[src/rtl/alarm_trigger_ctrl.sv]
// alarm_trigger_ctrl: decides when the alarm rings from the latched alarm time and the
// running clock. Provides arm/disarm, a timed ring window, a snooze with BCD time arithmetic,
// and a beeping buzzer output.
//
// Parameters
//   SNOOZE_MIN  snooze length in minutes (1..9)
//   RING_SEC    ring duration in tick_1hz pulses before automatic stop (2..255)
//   TONE_DIV    system clocks per buzzer half-period
//
// Ports
//   clk         system clock, rising edge
//   rst         asynchronous active-high reset
//   tick_1hz    one-cycle pulse once per second
//   clock_time  current time, BCD {Ht,Ho,Mt,Mo,St,So}
//   alarm_time  programmed alarm time, same format
//   alarm_en    level: 1 arms, 0 disarms
//   snooze      single-cycle snooze request
//   stop        single-cycle stop request
//   alarm_out   high while ringing (registered)
//   buzzer      gated tone while ringing (registered)
//   snoozing    high while snoozing (registered)
//   state       00 disabled, 01 armed, 10 ringing, 11 snooze
module alarm_trigger_ctrl #(
  parameter int unsigned SNOOZE_MIN = 5,
  parameter int unsigned RING_SEC   = 60,
  parameter int unsigned TONE_DIV   = 50000
) (
  input  logic        clk,
  input  logic        rst,
  input  logic        tick_1hz,
  input  logic [23:0] clock_time,
  input  logic [23:0] alarm_time,
  input  logic        alarm_en,
  input  logic        snooze,
  input  logic        stop,
  output logic        alarm_out,
  output logic        buzzer,
  output logic        snoozing,
  output logic [1:0]  state
);

  localparam int unsigned ToneW = (TONE_DIV > 1) ? $clog2(TONE_DIV) : 1;

  typedef enum logic [1:0] {
    StDisabled = 2'b00,
    StArmed    = 2'b01,
    StRinging  = 2'b10,
    StSnooze   = 2'b11
  } state_e;

  state_e           state_q, state_d;
  logic             match, match_q, hit;
  logic [7:0]       ring_cnt_q, ring_cnt_d;
  logic [ToneW-1:0] tone_cnt_q, tone_cnt_d;
  logic             tone_q, tone_d;
  logic [23:0]      snz_target_q, snz_target_d, snz_calc;
  logic [23:0]      target;
  logic             alarm_out_q, buzzer_q, snoozing_q;

  // Compare target follows the snooze time only while snoozing.
  assign target = (state_q == StSnooze) ? snz_target_q : alarm_time;
  assign match  = (clock_time == target);
  // Rising edge only: a time that stays equal never retriggers.
  assign hit    = match & ~match_q;

  // clock_time + SNOOZE_MIN minutes in BCD; seconds pass through.
  logic [4:0] mo_sum;
  logic [3:0] mo_new, mt_new, ho_new, ht_new;
  logic       mo_carry, hr_carry;

  always_comb begin
    mo_sum   = {1'b0, clock_time[11:8]} + 5'(SNOOZE_MIN);
    mo_new   = mo_sum[3:0];
    mo_carry = 1'b0;
    if (mo_sum > 5'd9) begin
      mo_new   = 4'(mo_sum - 5'd10);
      mo_carry = 1'b1;
    end

    mt_new   = clock_time[15:12];
    hr_carry = 1'b0;
    if (mo_carry) begin
      if (clock_time[15:12] == 4'd5) begin
        mt_new   = 4'd0;
        hr_carry = 1'b1;
      end else begin
        mt_new = clock_time[15:12] + 4'd1;
      end
    end

    ht_new = clock_time[23:20];
    ho_new = clock_time[19:16];
    if (hr_carry) begin
      if (clock_time[23:16] == 8'h23) begin
        ht_new = 4'd0;
        ho_new = 4'd0;
      end else if (clock_time[19:16] == 4'd9) begin
        ht_new = clock_time[23:20] + 4'd1;
        ho_new = 4'd0;
      end else begin
        ho_new = clock_time[19:16] + 4'd1;
      end
    end

    snz_calc = {ht_new, ho_new, mt_new, mo_new, clock_time[7:0]};
  end

  // Next-state logic; disarm overrides everything.
  always_comb begin
    state_d      = state_q;
    ring_cnt_d   = ring_cnt_q;
    snz_target_d = snz_target_q;

    if (!alarm_en) begin
      state_d = StDisabled;
    end else begin
      case (state_q)
        StDisabled: state_d = StArmed;
        StArmed: begin
          if (hit) begin
            state_d    = StRinging;
            ring_cnt_d = 8'd0;
          end
        end
        StRinging: begin
          if (stop) begin
            state_d = StArmed;
          end else if (snooze) begin
            state_d      = StSnooze;
            snz_target_d = snz_calc;
          end else if (tick_1hz) begin
            if (ring_cnt_q == 8'(RING_SEC - 1)) begin
              state_d = StArmed;
            end else begin
              ring_cnt_d = ring_cnt_q + 8'd1;
            end
          end
        end
        StSnooze: begin
          if (stop) begin
            state_d = StArmed;
          end else if (hit) begin
            state_d    = StRinging;
            ring_cnt_d = 8'd0;
          end
        end
        default: state_d = StDisabled;
      endcase
    end
  end

  // Tone divider runs only while staying in RINGING, so each entry starts from zero.
  always_comb begin
    tone_cnt_d = '0;
    tone_d     = 1'b0;
    if (state_q == StRinging && state_d == StRinging) begin
      tone_d = tone_q;
      if (tone_cnt_q == ToneW'(TONE_DIV - 1)) begin
        tone_cnt_d = '0;
        tone_d     = ~tone_q;
      end else begin
        tone_cnt_d = tone_cnt_q + ToneW'(1);
      end
    end
  end

  always_ff @(posedge clk or posedge rst) begin
    if (rst) begin
      state_q      <= StDisabled;
      match_q      <= 1'b0;
      ring_cnt_q   <= 8'd0;
      tone_cnt_q   <= '0;
      tone_q       <= 1'b0;
      snz_target_q <= 24'd0;
      alarm_out_q  <= 1'b0;
      buzzer_q     <= 1'b0;
      snoozing_q   <= 1'b0;
    end else begin
      state_q      <= state_d;
      match_q      <= match;
      ring_cnt_q   <= ring_cnt_d;
      tone_cnt_q   <= tone_cnt_d;
      tone_q       <= tone_d;
      snz_target_q <= snz_target_d;
      // Outputs registered from next-state values so they change with the state.
      alarm_out_q  <= (state_d == StRinging);
      snoozing_q   <= (state_d == StSnooze);
      // Odd seconds of the ring window mute the tone: 1 s on / 1 s off.
      buzzer_q     <= tone_d & ~ring_cnt_d[0];
    end
  end

  assign alarm_out = alarm_out_q;
  assign buzzer    = buzzer_q;
  assign snoozing  = snoozing_q;
  assign state     = state_q;

endmodule

[config.mk]
export PLATFORM = asap7
export DESIGN_NAME = alarm_trigger_ctrl
export DESIGN_NICKNAME = d
export VERILOG_FILES = /design/src/rtl/alarm_trigger_ctrl.sv
export SDC_FILE = /design/constraint.sdc
export NUM_CORES = 1
export LEC_CHECK = 0
export BUFFER_PORTS_ARGS = -buffer_cell BUFx2_ASAP7_75t_R
export CAP_MARGIN = 20
export CORE_MARGIN = 1.5
export CORE_UTILIZATION = 35
export CORNER = TC
export DETAILED_ROUTE_END_ITERATION = 10
export GPL_ROUTABILITY_DRIVEN = 0
export PLACE_DENSITY = 0.59
export SETUP_SLACK_MARGIN = 2.0
export SYNTH_ARGS = -nofsm -noshare
export SYNTH_HDL_FRONTEND = slang
export SYNTH_SLANG_ARGS = --single-unit
[constraint.sdc]
# times in ps, capacitances in fF
create_clock -name clk -period 370 [get_ports clk]
set_input_delay 74 -clock clk [delete_from_list [all_inputs] [get_ports clk]]
set_output_delay 74 -clock clk [all_outputs]
set_load 5 [all_outputs]
==> impl_metrics.env, run 1 <==
export IMPL_status="complete, no violations"
export IMPL_criticalPathCategory="reg2reg"
export IMPL_core_area_um2=162
export IMPL_first_global_vias=4242
export IMPL_synthDominantCellAreaShare_pct=36.1
export IMPL_cts_sinks=55
export IMPL_holdWs_ps=29.7
export IMPL_core_rowCount=47
export IMPL_slowest_delay_ps=80
export IMPL_cts_made_buffers=5
export IMPL_antenna_cells=0
export IMPL_cts_tree="built"
export IMPL_drv_cap=0
export IMPL_ys_top_cells_by_area="DFFASRHQNx1 36%, AND3x1 5.5%, OA21x2 5.3%"
export IMPL_ff_latch_area_um2=20.8
export IMPL_m2_usage_pct=14.9
export IMPL_cp_data_required_time_ps=429
export IMPL_crit_family="compound AO/OA/AOI/OAI gates"
export IMPL_ys_seq_elements=55
export IMPL_worstSkewPairLatency_ps=64
export IMPL_tightest_slew_ps=181
export IMPL_drc_errors=0
export IMPL_finalCriticalPeriod_ps=362
export IMPL_grt_use_total_pct=6.70
export IMPL_dieArea_um2=251
export IMPL_synthesis_area_um2=57.7
export IMPL_finalSetupViolCount=0
export IMPL_fmax_ghz=2.76
export IMPL_grt_max_degree=56
export IMPL_yosys_area_top_type="DFFASRHQNx1"
export IMPL_die_y_um=15.8
export IMPL_crit_chain="BUFx3 -> NOR2x2 -> BUFx4f -> AO21x1 -> OA222x2 -> AND4x1 -> AND4x2 -> OAI21x1 -> AO221x1"
export IMPL_clkTransAtPathRegs_ps=33
export IMPL_hold_viol_final=0
export IMPL_multi_input_area_um2=33.5
export IMPL_use_m3_pct=13.5
export IMPL_firstDrtPassIters=4
export IMPL_io_buffers=58
export IMPL_busiest_layer="M2"
export IMPL_cp_start_kind="flip-flop"
export IMPL_async_reset_ff_share_pct=100
export IMPL_gr_usage_m4_pct=2.17
export IMPL_yosysSeqAreaShare_pct=36.1
export IMPL_syn_to_final_growth_pct=19.6
export IMPL_grt_pass1_wl_um=2140
export IMPL_power_leakage_nw=51.7
export IMPL_num_vias=4525
export IMPL_final_cells=651
export IMPL_synth_common_cells="55 x DFFASRHQNx1, 50 x INVx1, 36 x AND3x1, 30 x OA21x2, 28 x AO21x1"
export IMPL_drtIter0Drc=141
export IMPL_fillerInstances=849
export IMPL_cts_buffer_depth=2
export IMPL_crit_buf_inv=2
export IMPL_syn_area_per_cell_um2=0.133
export IMPL_dp_cells=641
export IMPL_path_max_fanout=8
export IMPL_cts_hold_buf=0
export IMPL_power_density_nw_per_um2=4180
export IMPL_start_util_pct=35.5
export IMPL_irDropWorstVdd_mv=1.80
export IMPL_num_io_pins=59
export IMPL_viasPerCell=6.95
export IMPL_ant_nets=0
export IMPL_die_w_um=15.8
export IMPL_dpl_hpwl_um=1070
export IMPL_cp_slowest_cell="DFFASRHQNx1"
export IMPL_grt_overflow_total=0
export IMPL_synth_cell_types=32
export IMPL_drt_wirelength_per_cell_um=2.08
export IMPL_rsz0062_at_grt="false"
export IMPL_routed_wl_um=1350
export IMPL_end_kind="flip-flop"
export IMPL_ctsRootBufferMaster="BUFx4"
export IMPL_ys_warnings_count=1
export IMPL_synth_most_common_cell="DFFASRHQNx1"
export IMPL_synthCells=433
export IMPL_max_slew_margin_rel_pct=43.5
export IMPL_finalNetCount=610
export IMPL_power_uw=288
export IMPL_drive_above_1_share_pct=33.2
export IMPL_cp_arrival_ps=421
export IMPL_yosys_most_used_dff="DFFASRHQNx1"
export IMPL_cts_htree_levels=2
export IMPL_period_share_pct=97.8
export IMPL_finalClockSkew_ps=6.28
export IMPL_maxSlewViolCount=0
export IMPL_min_path_type="in2reg"
area by class of cell:
class	count	area share (%)
tie cells	55	3.48
clock inverters	3	0.803
well taps	94	3.97
repair buffers	80	9.12
clock buffers	5	0.739
flip-flops and latches	55	30.2
inverters	50	3.19
multi-input cells	309	48.5
sequential cells by signal (all words and copies together) (netlist names):
name          cells
tone_q            1
ring_cnt_q        8
match_q           1
snz_target_q     24
alarm_out         1
state             2
buzzer            1
snoozing          1
tone_cnt_q       16
metrics by stage:
stage | TNS (ps) | utilization (%) | setup WS [ps] | area [um^2]
6_report | 0 | 42.5 | 8.16 | 69.0
5_1_grt | 0 | 42.5 | 1.96 | 69.0
4_1_cts | 0 | 42.2 | 9.37 | 68.6
3_5_place_dp | 0 | 41.6 | 14.6 | 67.5
3_3_place_gp | 0 | 41.6 | 20.3 | 67.5
2_1_floorplan | -1.56 | - | -1.56 | 60.1
power breakdown:
group	leakage, nW	total, mW	switching (mW)	internal [mW]
registers	9.10	0.123	0.00305	0.120
clock network	1.03	0.0961	0.0654	0.0307
logic	41.6	0.0694	0.0369	0.0324
cells by family (layout without fill, tap and decap cells):
family	Yosys count	after routing	share of synthesized area, %
DFF	55	55	36.1
and+or+nand+nor	160	160	25.6
buffers and inverters	68	138	6.06
xor gates and xnor gates	26	26	7.25
AOI/OAI and AO/OA	123	123	24.9
other	1	55	0.0758
final timing paths:
path / from / to / cells past startpoint / slack, ps
max: state[0] / ring_cnt_q[3] / 9 / 8
min: clock_time[1] / snz_target_q[1] / 2 / 30
max reg2reg: state[0] / ring_cnt_q[3] / 9 / 8
min reg2reg: snz_target_q[21] / snz_target_q[21] / 1 / 56
max in group asynchronous: rst / snz_target_q[12] / 3 / 267
min in group asynchronous: rst / ring_cnt_q[6] / 3 / 58
layer usage:
layer / routed length (um) / share of wire, %
M2: 518 / 38
M3: 660 / 49
M4: 126 / 9.3
M5: 48 / 3.5
M6: 0 / 0
M7: 0 / 0
layout by cell type, fill, tap and decap left out, types with 2 or more instances in the layout:
| cell | n |
|---|---|
| BUFx2 | 58 |
| OR5x1 | 2 |
| OA21x2 | 30 |
| AND2x2 | 20 |
| XNOR2x2 | 15 |
| OR2x2 | 3 |
| AND3x1 | 36 |
| AO221x1 | 10 |
| DFFASRHQNx1 | 55 |
| OA211x2 | 8 |
| INVx1 | 49 |
| NAND3x1 | 3 |
| OR4x1 | 10 |
| AO22x1 | 2 |
| BUFx4 | 5 |
| OA222x2 | 4 |
| XOR2x2 | 10 |
| AND5x1 | 4 |
| BUFx3 | 18 |
| TIEHIx1 | 55 |
| AOI211x1 | 4 |
| AOI221x1 | 3 |
| AND4x1 | 10 |
| NAND2x1 | 26 |
| AO21x1 | 28 |
| OR3x1 | 21 |
| OA22x2 | 2 |
| AOI22x1 | 2 |
| BUFx4f | 2 |
| NOR2x1 | 21 |
| OAI21x1 | 24 |
| AOI21x1 | 5 |
timing repair:
action	CTS	global route
endpoints found under the setup margin	0	7
resized for setup	0	8
setup buffers	0	2
Note: power is estimated with default switching activity, not from simulation.
==> inputs of run 2 (changes only) <==
Settings changed: ABC_AREA from default to 1, PLACE_DENSITY 0.59 to 0.58.
==> impl_metrics.env, run 2 <==
export IMPL_clock_power_share_pct=29.6
export IMPL_cp_data_required_time_ps=426
export IMPL_sw_frac_of_total_pct=38.5
export IMPL_regToRegEndpoint="tone_cnt_q[12]"
export IMPL_grt_pass1_wl_um=2640
export IMPL_hold_viol_final=0
export IMPL_max_slew_margin_rel_pct=73.1
export IMPL_core_rowCount=53
export IMPL_synth_most_common_cell="INVx1"
export IMPL_top_register="snz_target_q"
export IMPL_power_leakage_nw=77.4
export IMPL_reg_largest_list="snz_target_q (24), tone_cnt_q (16), ring_cnt_q (8)"
export IMPL_tightest_slew_ps=86.0
export IMPL_largest_reg_flops=24
export IMPL_synthesis_area_um2=74.6
export IMPL_grt_use_total_pct=6.60
export IMPL_ant_nets=0
export IMPL_synth_common_cells="119 x INVx1, 88 x NOR2x1, 77 x NAND2x1, 55 x DFFASRHQNx1, 54 x OAI21x1"
export IMPL_drt_wirelength_per_cell_um=1.73
export IMPL_worstSkewPairLatency_ps=64
export IMPL_p_comb_share_pct=33.6
export IMPL_yosysSeqAreaShare_pct=28.0
export IMPL_ys_seq_elements=55
export IMPL_grt_overflow_total=0
export IMPL_num_vias=5851
export IMPL_syn_area_per_cell_um2=0.117
export IMPL_fin_ws_ps=-28.2
export IMPL_ys_warnings_count=1
export IMPL_cts_htree_levels=2
export IMPL_ctsRootBufferMaster="BUFx4"
export IMPL_dpl_hpwl_um=1290
export IMPL_placed_area_um2=91.9
export IMPL_syn_to_final_growth_pct=27.2
export IMPL_grt_max_degree=47
export IMPL_finalClockSkew_ps=6.18
export IMPL_final_util_pct=45.5
export IMPL_reg2reg_from="state[0]"
export IMPL_rrSetupSlack_ps=-28
export IMPL_status="finished, violations left"
export IMPL_ys_top_cells_by_area="DFFASRHQNx1 28%, NOR2x1 10%, NAND2x1 9.0%"
export IMPL_layout_cells_most_common_list="115 x INVx1, 92 x BUFx3, 85 x NOR2x1"
export IMPL_yosys_area_top_type="DFFASRHQNx1"
export IMPL_cts_tree="built"
export IMPL_holdWs_ps=13.4
export IMPL_clkTransAtPathRegs_ps=31
export IMPL_dieArea_um2=310
export IMPL_switchingPower_uw=130
export IMPL_power_frac_seq_pct=36.7
export IMPL_cp_arrival_ps=454
export IMPL_period_share_pct=108
export IMPL_cp_start_kind="flip-flop"
export IMPL_yosys_most_used_dff="DFFASRHQNx1"
export IMPL_synthDominantCellAreaShare_pct=28.0
export IMPL_cts_sinks=55
export IMPL_postLayoutCellArea_um2=94.9
export IMPL_async_reset_ff_share_pct=100
export IMPL_routed_wl_um=1650
export IMPL_finalNetCount=901
export IMPL_viasPerCell=6.13
export IMPL_die_y_um=17.6
export IMPL_drive_above_1_share_pct=28.8
export IMPL_reg2regPathDepth=16
export IMPL_first_global_vias=5500
export IMPL_mostFrequentLayoutCell="INVx1"
export IMPL_drtIter0Drc=79
export IMPL_firstDrtPassIters=3
export IMPL_criticalPathCategory="reg2reg"
export IMPL_cts_buffer_depth=2
export IMPL_wl_m2_um=691
export IMPL_start_util_pct=35.8
export IMPL_die_w_um=17.6
export IMPL_core_area_um2=209
export IMPL_min_path_type="in2async"
export IMPL_power_density_nw_per_um2=3550
export IMPL_drc_errors=0
export IMPL_rsz0062_at_grt="true"
export IMPL_wl_m3_um=802
export IMPL_num_io_pins=59
export IMPL_path_max_fanout=8
export IMPL_irDropWorstVdd_mv=2.07
export IMPL_drv_cap=0
export IMPL_antenna_cells=0
export IMPL_cts_made_buffers=5
export IMPL_routed_wl_m4_um=106
export IMPL_io_buffers=58
export IMPL_maxSlewViolCount=0
export IMPL_violations="setup timing"
export IMPL_fmax_ghz=2.51
export IMPL_end_kind="flip-flop"
export IMPL_finalSetupViolCount=29
export IMPL_finalCriticalPeriod_ps=398
export IMPL_synth_cell_types=37
export IMPL_internal_power_uw=207
export IMPL_synthCells=636
## run 2: changes by cell type after synthesis, moves of 21 or more
cell and change:
NAND2x1 +51, AOI21x1 +46, INVx1 +69, OAI21x1 +30, NOR2x1 +66, OA21x2 -21
## run 2: power groups by stage
stage	clock (mW)	sequential, mW	combinational (mW)
global placement	0	0.128	0.112
floorplan	0	0.128	0.0719
CTS	0.103	0.124	0.113
global route	0.108	0.124	0.120
detailed placement	0	0.128	0.112
finish	0.0998	0.124	0.113
## run 2: worst max-delay path: stages, from the launching register on
cell and delay (ps):
DFFASRHQNx1 73, BUFx6f 27, NOR2x2 19, BUFx4f 31
NAND2x1 16, BUFx3 21, AOI21x1 12, NOR2x1 14
NAND2x1 15, NOR2x1 14, NAND2x1 16, NOR3x1 20
NAND3x1 19, AOI21x1 23, NAND3x2 28, BUFx6f 26
NOR3x1 13
## run 2: cell families after synthesis
group | synth area share (%)
and+or+nand+nor | 32.9
xor gates and xnor gates | 3.01
other | 0.0586
buffers and inverters | 10.1
DFF | 28.0
AOI/OAI and AO/OA | 25.9
## run 2: metal layers
layer / vias to the layer above / global-route usage [%] / share of wire (%)
M3: 215 / 13.3 / 49
M1: 2416 / - / -
M2: 3179 / 15.7 / 42
M7: - / 0 / 0
M5: 0 / 1.48 / 2.9
M6: 0 / 0 / 0
M4: 41 / 1.52 / 6.4
## run 2: how the worst max path moves through the flow
stage	from	endpoint	cells after the start
final	state[0]	tone_cnt_q[12]	16
after global routing	state[0]	tone_cnt_q[12]	16
after CTS	state[0]	tone_cnt_q[0]	16
after detailed placement	state[1]	tone_cnt_q[0]	15
after global placement	state[1]	tone_cnt_q[4]	15
after floorplan	state[0]	tone_cnt_q[14]	16
## run 2: cell type report
class | count | area (um^2)
multi-input combinational | 437 | 46.7
tap | 106 | 3.09
timing repair buffer | 173 | 15.6
clock inverter | 1 | 0.102
fill | 1174 | 114
inverter | 120 | 5.35
clock buffer | 7 | 0.758
sequential | 55 | 20.8
tie | 55 | 2.41
## run 2: repair_timing
| action | CTS | global route |
|---|---|---|
| setup endpoints to repair | 29 | 29 |
| setup buffers | 9 | 3 |
| resized for setup | 16 | 8 |
| hold buffers | 0 | 0 |
| pin swaps | 12 | 12 |
| cloned | 2 | 0 |
## run 2: per-stage QoR
step	setup WS [ps]	cells	power [mW]	TNS [ps]
global placement	-27.3	933	0.240	-515
CTS	-27.1	952	0.340	-533
floorplan	-32.9	690	0.199	-353
detailed placement	-33.9	933	0.240	-639
global route	-45.3	954	0.351	-1041
finish	-28.2	954	0.337	-563
==> inputs of run 3 (changes only) <==
Settings changed: PLACE_DENSITY 0.58 to 0.62.
==> impl_metrics.env, run 3 (synthesis gave the netlist of run 2 again) <==
export IMPL_cp_start_kind="flip-flop"
export IMPL_rsz0062_at_grt="true"
export IMPL_period_share_pct=106
export IMPL_dieArea_um2=310
export IMPL_num_vias=5864
export IMPL_max_slew_margin_rel_pct=75.1
export IMPL_die_y_um=17.6
export IMPL_internal_power_uw=196
export IMPL_reg_largest_list="snz_target_q (24), tone_cnt_q (16), ring_cnt_q (8)"
export IMPL_finalNetCount=894
export IMPL_largest_reg_flops=24
export IMPL_sw_frac_of_total_pct=39.3
export IMPL_worstSkewPairLatency_ps=61
export IMPL_grt_max_degree=45
export IMPL_irDropWorstVdd_mv=1.59
export IMPL_cts_htree_levels=2
export IMPL_start_util_pct=35.8
export IMPL_min_path_type="in2async"
export IMPL_top_register="snz_target_q"
export IMPL_first_global_vias=5468
export IMPL_io_buffers=58
export IMPL_placed_area_um2=92.1
export IMPL_cts_sinks=55
export IMPL_core_area_um2=209
export IMPL_cts_hold_buf=0
export IMPL_routed_wl_um=1630
export IMPL_cp_data_required_time_ps=427
export IMPL_antenna_cells=0
export IMPL_cp_arrival_ps=448
export IMPL_switchingPower_uw=127
export IMPL_layout_cells_most_common_list="115 x INVx1, 87 x BUFx3, 86 x NOR2x1"
export IMPL_hold_viol_final=0
export IMPL_finalClockSkew_ps=4.36
export IMPL_core_rowCount=53
export IMPL_drc_errors=0
export IMPL_ant_nets=0
export IMPL_drive_above_1_share_pct=28.1
export IMPL_cts_tree="built"
export IMPL_cp_slowest_cell="DFFASRHQNx1"
export IMPL_clock_power_share_pct=26.7
export IMPL_fillerInstances=1138
export IMPL_end_kind="flip-flop"
export IMPL_power_density_nw_per_um2=3420
export IMPL_drv_cap=0
export IMPL_maxSlewViolCount=0
export IMPL_syn_to_final_growth_pct=26.9
export IMPL_drtIter0Drc=103
export IMPL_firstDrtPassIters=4
export IMPL_mostFrequentLayoutCell="INVx1"
export IMPL_cts_made_buffers=5
export IMPL_cts_buffer_depth=2
export IMPL_reg2regPathDepth=15
export IMPL_grt_overflow_total=0
export IMPL_num_io_pins=59
export IMPL_grt_use_total_pct=6.54
export IMPL_crit_chain="NOR2x2 -> BUFx6f -> BUFx12f -> NAND2x1 -> AOI21x1 -> NOR2x1 -> NAND2x1 -> NOR2x1 -> NAND2x2 -> NOR3x1 -> NAND3x1 -> AOI21x1 -> NAND3x2 -> BUFx6f -> NOR3x1"
export IMPL_viasPerCell=6.20
export IMPL_fmax_ghz=2.55
export IMPL_die_w_um=17.6
export IMPL_dpl_hpwl_um=1290
export IMPL_fin_ws_ps=-21.6
export IMPL_power_frac_seq_pct=38.3
export IMPL_power_leakage_nw=77.8
export IMPL_tightest_slew_ps=79.7
export IMPL_p_comb_share_pct=35.0
export IMPL_postLayoutCellArea_um2=94.7
export IMPL_final_util_pct=45.4
export IMPL_pre_cts_ws_ps=-22.4
export IMPL_grt_pass1_wl_um=2600
export IMPL_finalSetupViolCount=22
export IMPL_slowest_delay_ps=78
export IMPL_path_max_fanout=5
export IMPL_drt_wirelength_per_cell_um=1.72
export IMPL_criticalPathCategory="reg2reg"
export IMPL_finalCriticalPeriod_ps=392
export IMPL_status="finished, violations left"
export IMPL_clkTransAtPathRegs_ps=32
export IMPL_fin_tns_setup_ps=-372
export IMPL_ctsRootBufferMaster="BUFx4"
export IMPL_violations="setup timing"
-- run 3: metal layers --
layer / up-vias / share of wire, % / wire, um / GRT usage, %
M2: 3167 / 42 / 679 / 15.9
M3: 255 / 48 / 784 / 12.7
M5: 0 / 3.1 / 51 / 1.92
M1: 2401 / - / - / -
M4: 41 / 6.9 / 113 / 1.26
M6: 0 / 0 / 0 / 0
M7: - / 0 / 0 / 0
-- run 3: critical path: cells and delay by family (launching register included) --
kind	cells	cell delay [ps]
AO/OA/AOI/OAI	2	34
buffers and inverters	3	72
flip-flops	1	78
AND/OR/NAND/NOR	10	197
-- run 3: power groups by stage --
| stage | Clock, mW | Combinational [mW] | Sequential [mW] |
|---|---|---|---|
| 2_1_floorplan | 0 | 0.0719 | 0.128 |
| 3_3_place_gp | 0 | 0.112 | 0.128 |
| 3_5_place_dp | 0 | 0.112 | 0.128 |
| 4_1_cts | 0.0896 | 0.113 | 0.124 |
| 5_1_grt | 0.0933 | 0.119 | 0.124 |
| 6_report | 0.0865 | 0.113 | 0.124 |
-- run 3: area by class of cell --
cell class,count,area (um^2),share of cell area (%)
Clock buffer,5,0.510,0.539
Timing Repair Buffer,167,15.8,16.7
Clock inverter,2,0.160,0.169
Multi-Input combinational cell,436,46.6,49.2
Tie cell,55,2.41,2.54
Sequential cell,55,20.8,22.0
Tap cell,106,3.09,3.26
Inverter,120,5.32,5.62
-- run 3: path summary, 6_finish.rpt --
check	end	startpoint	slack, ps
max	tone_cnt_q[12]	state[1]	-22
min	tone_cnt_q[11]	rst	15
max reg2reg	tone_cnt_q[12]	state[1]	-22
min reg2reg	snz_target_q[22]	snz_target_q[22]	62
max in group asynchronous	snz_target_q[18]	rst	274
min in group clk	snz_target_q[6]	clock_time[6]	31
-- run 3: stage by stage --
stage          std cells  hold WS [ps]  power (mW)
3_3_place_gp         931          63.0       0.241
6_report             946          14.8       0.323
5_1_grt              946          12.4       0.337
2_1_floorplan        690          58.4       0.199
4_1_cts              946          14.0       0.327
3_5_place_dp         931          63.2       0.240
-- run 3: timing repair --
item / CTS / global route
endpoints found under the setup margin: 27 / 34
pin swaps: 11 / 3
setup buffers: 5 / 0
resized for setup: 19 / 4
gates cloned: 3 / 0
